==> config.mk <==
export PLATFORM = ihp-sg13g2
export DESIGN_NAME = alu_seq
export DESIGN_NICKNAME = d
export VERILOG_FILES = /design/src/rtl/alu_seq.sv
export SDC_FILE = /design/constraint.sdc
export NUM_CORES = 1
export LEC_CHECK = 0
export ABC_AREA = 1
export BUFFER_PORTS_ARGS = -buffer_cell sg13g2_buf_2
export CAP_MARGIN = 20
export CORE_MARGIN = 25
export CORE_UTILIZATION = 55
export CTS_CLUSTER_SIZE = 7
export DETAILED_ROUTE_END_ITERATION = 7
export GPL_TIMING_DRIVEN = 1
export PLACE_DENSITY = 0.73
export SYNTH_ARGS = -nofsm -noshare
export SYNTH_HDL_FRONTEND = slang
export SYNTH_SLANG_ARGS = --single-unit
==> constraint.sdc <==
create_clock -name iwClk -period 4.1 [get_ports iwClk]
set_input_delay 0.82 -clock iwClk [delete_from_list [all_inputs] [get_ports iwClk]]
set_output_delay 0.82 -clock iwClk [all_outputs]
set_load 0.01 [all_outputs]
==> src/rtl/alu_seq.sv <==
// alu_seq_pkg : opcode encodings shared by the ALU and anything that drives it.
// alu_seq     : handshaked integer ALU with single-cycle simple ops and
//               iterative (one bit per cycle) unsigned multiply / divide.
//
// Ports (alu_seq):
//   iwClk, iwRst        clock (rising edge), asynchronous active-high reset
//   iwValid / owReady   request handshake; accept when IDLE and iwValid=1
//   iwA, iwB, iwAluOp   operands and opcode, latched at accept
//   iwFlush             synchronous abort of an in-flight or pending op
//   owValid / iwResultReady  result handshake; result held until consumed
//   owResult            registered result
//   owZero, owSign      flags decoded from the owResult register
//   owBusy              iterative op in progress
package alu_seq_pkg;
    localparam logic [5:0] ALU_OP_ADD   = 6'd0;
    localparam logic [5:0] ALU_OP_SUB   = 6'd1;
    localparam logic [5:0] ALU_OP_SLTU  = 6'd2;
    localparam logic [5:0] ALU_OP_SLT   = 6'd3;
    localparam logic [5:0] ALU_OP_AND   = 6'd4;
    localparam logic [5:0] ALU_OP_OR    = 6'd5;
    localparam logic [5:0] ALU_OP_XOR   = 6'd6;
    localparam logic [5:0] ALU_OP_SLL   = 6'd7;
    localparam logic [5:0] ALU_OP_SRL   = 6'd8;
    localparam logic [5:0] ALU_OP_SRA   = 6'd9;
    localparam logic [5:0] ALU_OP_EQ    = 6'd10;
    localparam logic [5:0] ALU_OP_MUL   = 6'd11;
    localparam logic [5:0] ALU_OP_MULHU = 6'd12;
    localparam logic [5:0] ALU_OP_DIVU  = 6'd13;
    localparam logic [5:0] ALU_OP_REMU  = 6'd14;
endpackage

module alu_seq
    import alu_seq_pkg::*;
#(
    parameter  int WIDTH = 32,
    localparam int SHW   = $clog2(WIDTH)
) (
    input  logic             iwClk,
    input  logic             iwRst,
    input  logic             iwValid,
    output logic             owReady,
    input  logic [WIDTH-1:0] iwA,
    input  logic [WIDTH-1:0] iwB,
    input  logic [5:0]       iwAluOp,
    input  logic             iwFlush,
    output logic             owValid,
    input  logic             iwResultReady,
    output logic [WIDTH-1:0] owResult,
    output logic             owZero,
    output logic             owSign,
    output logic             owBusy
);
    // Counter must be able to hold the value WIDTH itself.
    localparam int CW = SHW + 1;
    localparam logic [CW-1:0] CNT_INIT = CW'(WIDTH);
    localparam logic [CW-1:0] CNT_ONE  = CW'(1);

    typedef enum logic [1:0] {
        S_IDLE = 2'd0,
        S_BUSY = 2'd1,
        S_DONE = 2'd2
    } state_t;

    state_t             state_r;
    logic [CW-1:0]      cnt_r;
    logic [5:0]         op_r;
    logic [WIDTH-1:0]   opnd_r;    // multiplicand (MUL*) or divisor (DIV/REM)
    logic [2*WIDTH-1:0] acc_r;     // {product hi, lo} or {remainder, quotient}
    logic [WIDTH-1:0]   result_r;

    logic               is_iter_s;
    logic               is_mul_s;
    logic               op_mul_s;
    logic [WIDTH:0]     sum_s;
    logic [WIDTH:0]     trial_s;
    logic [WIDTH-1:0]   diff_s;
    logic [2*WIDTH-1:0] step_s;
    logic [WIDTH-1:0]   iter_res_s;

    // Single-cycle operations; unknown opcodes yield zero.
    function automatic logic [WIDTH-1:0] alu_simple(
        input logic [5:0]       op,
        input logic [WIDTH-1:0] a,
        input logic [WIDTH-1:0] b
    );
        logic [SHW-1:0] sh;
        sh = b[SHW-1:0];
        case (op)
            ALU_OP_ADD:  alu_simple = a + b;
            ALU_OP_SUB:  alu_simple = a - b;
            ALU_OP_SLTU: alu_simple = {{(WIDTH-1){1'b0}}, (a < b)};
            ALU_OP_SLT:  alu_simple = {{(WIDTH-1){1'b0}}, ($signed(a) < $signed(b))};
            ALU_OP_AND:  alu_simple = a & b;
            ALU_OP_OR:   alu_simple = a | b;
            ALU_OP_XOR:  alu_simple = a ^ b;
            ALU_OP_SLL:  alu_simple = a << sh;
            ALU_OP_SRL:  alu_simple = a >> sh;
            ALU_OP_SRA:  alu_simple = WIDTH'($signed(a) >>> sh);
            ALU_OP_EQ:   alu_simple = {{(WIDTH-1){1'b0}}, (a == b)};
            default:     alu_simple = {WIDTH{1'b0}};
        endcase
    endfunction

    // Decode whether the incoming opcode is iterative and which datapath it uses.
    always_comb begin
        is_iter_s = 1'b0;
        is_mul_s  = 1'b0;
        case (iwAluOp)
            ALU_OP_MUL, ALU_OP_MULHU: begin
                is_iter_s = 1'b1;
                is_mul_s  = 1'b1;
            end
            ALU_OP_DIVU, ALU_OP_REMU: begin
                is_iter_s = 1'b1;
                is_mul_s  = 1'b0;
            end
            default: begin
                is_iter_s = 1'b0;
                is_mul_s  = 1'b0;
            end
        endcase
    end

    // One iteration step: shift-add multiply or restoring divide.
    always_comb begin
        op_mul_s = (op_r == ALU_OP_MUL) || (op_r == ALU_OP_MULHU);
        sum_s    = {1'b0, acc_r[2*WIDTH-1:WIDTH]} + {1'b0, opnd_r};
        // Shift the next dividend bit into the partial remainder.
        trial_s  = {acc_r[2*WIDTH-1:WIDTH], acc_r[WIDTH-1]};
        // Any successful subtraction leaves a value below the divisor, so it fits WIDTH bits.
        diff_s   = trial_s[WIDTH-1:0] - opnd_r;
        step_s   = acc_r;
        if (op_mul_s) begin
            if (acc_r[0]) begin
                step_s = {sum_s, acc_r[WIDTH-1:1]};
            end else begin
                step_s = {1'b0, acc_r[2*WIDTH-1:1]};
            end
        end else begin
            // Divisor zero always "fits": quotient becomes all ones, remainder becomes A.
            if (trial_s >= {1'b0, opnd_r}) begin
                step_s = {diff_s, acc_r[WIDTH-2:0], 1'b1};
            end else begin
                step_s = {trial_s[WIDTH-1:0], acc_r[WIDTH-2:0], 1'b0};
            end
        end
    end

    // Pick the result half from the final step.
    always_comb begin
        case (op_r)
            ALU_OP_MUL:   iter_res_s = step_s[WIDTH-1:0];
            ALU_OP_MULHU: iter_res_s = step_s[2*WIDTH-1:WIDTH];
            ALU_OP_DIVU:  iter_res_s = step_s[WIDTH-1:0];
            ALU_OP_REMU:  iter_res_s = step_s[2*WIDTH-1:WIDTH];
            default:      iter_res_s = {WIDTH{1'b0}};
        endcase
    end

    // Control FSM and datapath registers.
    always_ff @(posedge iwClk or posedge iwRst) begin
        if (iwRst) begin
            state_r  <= S_IDLE;
            cnt_r    <= {CW{1'b0}};
            op_r     <= 6'd0;
            opnd_r   <= {WIDTH{1'b0}};
            acc_r    <= {(2*WIDTH){1'b0}};
            result_r <= {WIDTH{1'b0}};
        end else if (iwFlush) begin
            // Abort; the last result stays visible on owResult.
            state_r <= S_IDLE;
            cnt_r   <= {CW{1'b0}};
        end else begin
            case (state_r)
                S_IDLE: begin
                    if (iwValid) begin
                        op_r <= iwAluOp;
                        if (is_iter_s) begin
                            opnd_r  <= is_mul_s ? iwA : iwB;
                            acc_r   <= is_mul_s ? {{WIDTH{1'b0}}, iwB} : {{WIDTH{1'b0}}, iwA};
                            cnt_r   <= CNT_INIT;
                            state_r <= S_BUSY;
                        end else begin
                            result_r <= alu_simple(iwAluOp, iwA, iwB);
                            state_r  <= S_DONE;
                        end
                    end
                end
                S_BUSY: begin
                    acc_r <= step_s;
                    cnt_r <= cnt_r - CNT_ONE;
                    if (cnt_r == CNT_ONE) begin
                        result_r <= iter_res_s;
                        state_r  <= S_DONE;
                    end
                end
                S_DONE: begin
                    if (iwResultReady) begin
                        state_r <= S_IDLE;
                    end
                end
                default: state_r <= S_IDLE;
            endcase
        end
    end

    assign owReady  = (state_r == S_IDLE);
    assign owBusy   = (state_r == S_BUSY);
    assign owValid  = (state_r == S_DONE);
    assign owResult = result_r;
    assign owZero   = (result_r == {WIDTH{1'b0}});
    assign owSign   = result_r[WIDTH-1];
endmodule

Word level (Yosys, flattened, before mapping)
Cells that the tools add are included.
{"block": "word_totals", "regBits": 142, "latch_bits": 0, "ramBits": 0, "romBits": 0, "inputBits": 75, "out_inout_bits": 37, "elab_cells": 93, "mem_count": 0}
{"block": "classes", "n_addsub": 5, "multipliers": 0, "div_mod_pow": 0, "n_lt_le_gt_ge": 3, "eq_ne": 30, "shift": 3, "mux": 26, "bitwise_logic": 4, "reduce_logical": 16}
{"cell": "case mux 32 bit (11 select lines)", "count": 1}
{"cell": "2-to-1 mux 64 bit", "count": 5}
{"cell": "2-to-1 mux 32 bit", "count": 5}
{"cell": "case mux 32 bit (2 select lines)", "count": 2}
{"cell": "case mux 64 bit (2 select lines)", "count": 1}
{"cell": "equality test 6 x 4 -> 1 bit, second input constant", "count": 11}
{"cell": "less-than comparator 32 bit", "count": 2}
{"cell": "subtractor 32 bit", "count": 2}
{"cell": "adder 32 x 32 -> 33 bit", "count": 1}
{"cell": ">= comparator 33 x 32 -> 1 bit", "count": 1}
{"cell": "adder 32 bit", "count": 1}
{"cell": "bitwise AND 32 bit", "count": 1}
{"cell": "equality test 32 bit", "count": 1}
{"cell": "zero test 32 bit", "count": 1}
{"cell": "bitwise OR 32 bit", "count": 1}
{"cell": "left shift 32 x 5 -> 32 bit", "count": 1}
{"cell": "right shift 32 x 5 -> 32 bit", "count": 1}
{"cell": ">>> shifter 32 x 5 -> 32 bit", "count": 1}
{"cell": "bitwise XOR 32 bit", "count": 1}
{"cell": "equality test 6 x 3 -> 1 bit, second input constant", "count": 4}
{"cell": "2-to-1 mux 6 bit", "count": 3}
{"cell": "equality test 6 x 1 -> 1 bit, second input constant", "count": 2}
{"cell": "equality test 6 x 2 -> 1 bit, second input constant", "count": 2}
{"cell": "case mux 6 bit (2 select lines)", "count": 1}
{"cell": "21 further kinds", "count": 35}

Depth between registers and ports, before layout
{"block": "logic_depth", "ltp_word": 7, "depth_mapped": 50}

Worst setup path after synthesis
OpenSTA, ideal clock, no wires.
{"block": "synth_timing", "kind": "input port to flip-flop", "from": "input iwB[1]", "to": "register result_r[30], in the netlist owResult[30]", "arrival_time_ns": 3.356, "required_ns": 3.979, "setup_slack_ns": 0.623, "stages": 39, "path_buffers": 1, "path_cell_list": "buf_8 -> inv_16 -> nand2_1 -> nand2_2 -> nor2_2 -> nor2_2 -> a21oi_2 -> o21ai_1 -> nor2_2 -> nor2_2 -> a21oi_1 -> nand2_2 -> nand3_1 -> nand3_1 -> nand2b_1 -> nand3_1 -> nand2b_2 -> nand3_1 -> (+3 left out) -> nand3_1 -> nand2b_1 -> nand3_1 -> nand2b_2 -> nand3_1 -> nand2b_1 -> nand3_1 -> nand2_2 -> nand2_2 -> nand2_2 -> nand3_1 -> nand2_1 -> xnor2_1 -> nor2_1 -> nor2_2 -> nor2_1 -> nor2b_2 -> a21oi_2"}
{"block": "synth_between", "elab_chain_cells": 5}
{"item": "from (decl)", "line_no": "43", "rtl": "input logic [WIDTH-1:0] iwB,"}
{"item": "subtractor 32 bit, or another cell as far along", "line_no": "90", "rtl": "ALU_OP_SUB: alu_simple = a - b;"}
{"item": "case mux 32 bit (11 select lines) (*)", "line_no": "88", "rtl": "case (op)"}
{"item": "2-to-1 mux 32 bit (*)", "line_no": "178", "rtl": "if (is_iter_s) begin"}
{"item": "2-to-1 mux 32 bit (*)", "line_no": "176", "rtl": "if (iwValid) begin"}
{"item": "case mux 32 bit (2 select lines) (*)", "line_no": "174", "rtl": "case (state_r)"}
{"item": "to (signal assigned)", "line_no": "168", "rtl": "result_r <= {WIDTH{1'b0}};"}
{"item": "to (signal assigned)", "line_no": "184", "rtl": "result_r <= alu_simple(iwAluOp, iwA, iwB);"}
{"item": "to (signal assigned)", "line_no": "193", "rtl": "result_r <= iter_res_s;"}
{"item": "to (decl)", "line_no": "69", "rtl": "logic [WIDTH-1:0] result_r;"}
Mark *: on every way between the ends. The rest lies on a longest branch, timed or not. The select of a mux whose other input is x is not followed.
A chain may end at the register's enable or synchronous reset.

Final worst setup path
Same ends and word-level chain as after synthesis.

==> reports/metrics.csv <==
metric;value;unit
cts_hold_buf;0;
fin_crit_sh;0.920;
grt_util_all_layers;0.136;
period_needed;3.77;ns
numCtsBuffers;49;
synth_compound_area_frac;0.249;
max-cap-violations;0;
setup_violations;0;
clock.fmax;265;MHz
syn_area;35100;um2
syn_to_final_growth;1.04;%
grt_busiest_layer;Metal2;
cp_max_fo;5;
grt_pass1_wl;148000;um
ir_drop;0.0126;V
grt_pass1_vias;21300;
finalSetupTns;0;ns
hold_viol;0;
fp.dieH;303;um
grt_util_metal2;0.327;
io_pins;112;
final_cell_mix;nand2_1 (587), a21oi_1 (407), inv_1 (352);
route.vias.total;23200;
grt_start_max_net_pins;17;
dp_slack;0.0202;ns
setup_ws;0.328;ns
start_util;0.558;
antennaDiodeCount;0;
synthXorXnorAreaFrac;0.0186;
finalWirelength;98000;um
critPathKind;input pin to register;
dr.pass1.iters;5;
ctsHtreeMaxLevel;5;
use_metal3;0.215;
startpoint_type;input pin;
synth_warnings;1;
ys_ff_latch;142;
clockBufferDepth;3;
die-area;91500;um2
use_metal4;0.0122;
overflow;0;
synthSimpleGateAreaFrac;0.341;
crit_required;4.34;ns
antenna_found_initial;0;
drv_fanout;1;
violations;fanout limit;
cts_tree;done;
worstRegToRegCells;42;
row_count;66;
post_synth.cell_area_avg;10.9;um2
final_common_cell;nand2_1;
p_per_area;220;nW/um2
worstHoldPathCells;2;
dpl.hpwl;82100;um
syn_nets;3295;
first_iter_violations;2375;
numPortBuffers;111;
drive_gt1_frac;0.105;
worstHoldPathType;register to register;
place_congestion;0.626;
rsz0062_at_grt;false;
nWellTaps;0;
design.core.area;62900;um2
worst_pin_slew;0.594;ns
antenna_left;0;
cp.arrival;4.02;ns
nets;3439;
fillerInstances;3845;
setup.worst_path.end_class;register;
slowest_delay;0.14;ns
post-route-drc-count;0;
cts_num_sinks;142;
synth_seq_area_share;0.198;
synthCells;3220;
clockRootBuffer;buf_8;
crit_top_cell;nand3_1;
dieWidth;303;um
slew_viol_final;0;
vias_per_cell;6.88;
wl_per_cell;29.0;um
synthMuxAreaShare;0.00827;
slowest_stage;buf_2;
leakagePower;1.86;uW
clkTransAtPathRegs;0.03;ns
slew_headroom;0.763;
ys_types;37;
status;finished, violations left;
clock-skew-final;0.0110;ns
clk_latency;0.37;ns
synth_comb_area_leader;simple AND/OR/NAND/NOR gates;
## power breakdown
part,total [uW],switching (uW),internal [uW]
clock network,1700,532,1170
logic,3230,2030,1190
registers,2870,377,2490
## area by class of cell
type | count | area (um2) | area share
Clock buffer | 49 | 1500 | 0.0424
Clock inverter | 14 | 76.2 | 0.00215
Inverter | 385 | 2270 | 0.0639
Multi-Input combinational cell | 2410 | 21700 | 0.611
Sequential cell | 142 | 6960 | 0.196
Timing Repair Buffer | 376 | 2990 | 0.0843
## worst max-delay path, delay by kind of cell
| kind | cells | cell delay, ns |
|---|---|---|
| xor gates and xnor gates | 1 | 0.06 |
| buffers and inverters | 2 | 0.18 |
| AOI/OAI and AO/OA | 4 | 0.38 |
| and+or+nand+nor | 32 | 2.55 |
## flip-flops by register name, summed over array words and instances (netlist names)
name	count
acc_r	64
state_r	2
owResult	32
op_r	6
opnd_r	32
cnt_r	6
## routing by layer
metal	wire length, um	up-vias
Metal1	-	11000
Metal2	43200	10600
Metal4	11000	62
Metal3	43300	1551
Metal5	594	-
## synth_stat cells (all sizes together)
cell type / instances / share of area
a21o: 36 / 0.013
a21oi: 420 / 0.11
a221oi: 41 / 0.017
a22oi: 72 / 0.022
and2: 13 / 0.0034
and3: 5 / 0.0018
buf: 283 / 0.12
dfrbpq: 142 / 0.20
inv: 385 / 0.065
mux2: 16 / 0.0083
nand2: 683 / 0.15
nand2b: 80 / 0.022
nand3: 230 / 0.059
nand3b: 21 / 0.0076
nand4: 15 / 0.0047
nor2: 302 / 0.064
nor2b: 31 / 0.0082
nor3: 40 / 0.010
nor4: 21 / 0.0065
o21ai: 333 / 0.086
or2: 3 / 0.00078
or4: 3 / 0.0012
xnor2: 37 / 0.015
xor2: 8 / 0.0033
## stage by stage
stage	area [um2]	power, uW	hold WS, ns	utilization	cells
3_3_place_gp	33800	5870	0.281	0.538	3309
4_1_cts	35400	7690	0.296	0.563	3372
2_1_floorplan	35100	5600	0.267	-	3220
3_5_place_dp	33800	5970	0.288	0.538	3309
5_1_grt	35400	8230	0.315	0.564	3376
6_report	35400	7790	0.293	0.564	3376
## path summary, 6_finish.rpt
kind                                       start  slack (ns)                  endpoint
max                                       iwB[1]        0.33  owResult[30]$_DFFE_PP0P_
min                          op_r[5]$_DFFE_PP0P_        0.29       op_r[5]$_DFFE_PP0P_
max reg2reg                acc_r[33]$_DFFE_PP0P_        0.35  owResult[26]$_DFFE_PP0P_
min reg2reg                  op_r[5]$_DFFE_PP0P_        0.29       op_r[5]$_DFFE_PP0P_
max in group asynchronous                  iwRst        2.44    opnd_r[15]$_DFFE_PP0P_
min in group asynchronous                  iwRst        0.86     acc_r[59]$_DFFE_PP0P_
## timing repair
item | in CTS | in global routing
endpoints found under the setup margin | 0 | 17
setup buffers | 0 | 4
resized for setup | 0 | 1
## kinds of logic (layout without fill, tap and decap cells)
kind of cell              count (synthesis)  count (layout)
xor gates and xnor gates                 45              45
buffers and inverters                   668             824
AOI/OAI and AO/OA                       902             902
DFF                                     142             142
muxes                                    16              16
and+or+nand+nor                        1447            1447
Note: power is estimated with default switching activity, not from simulation.
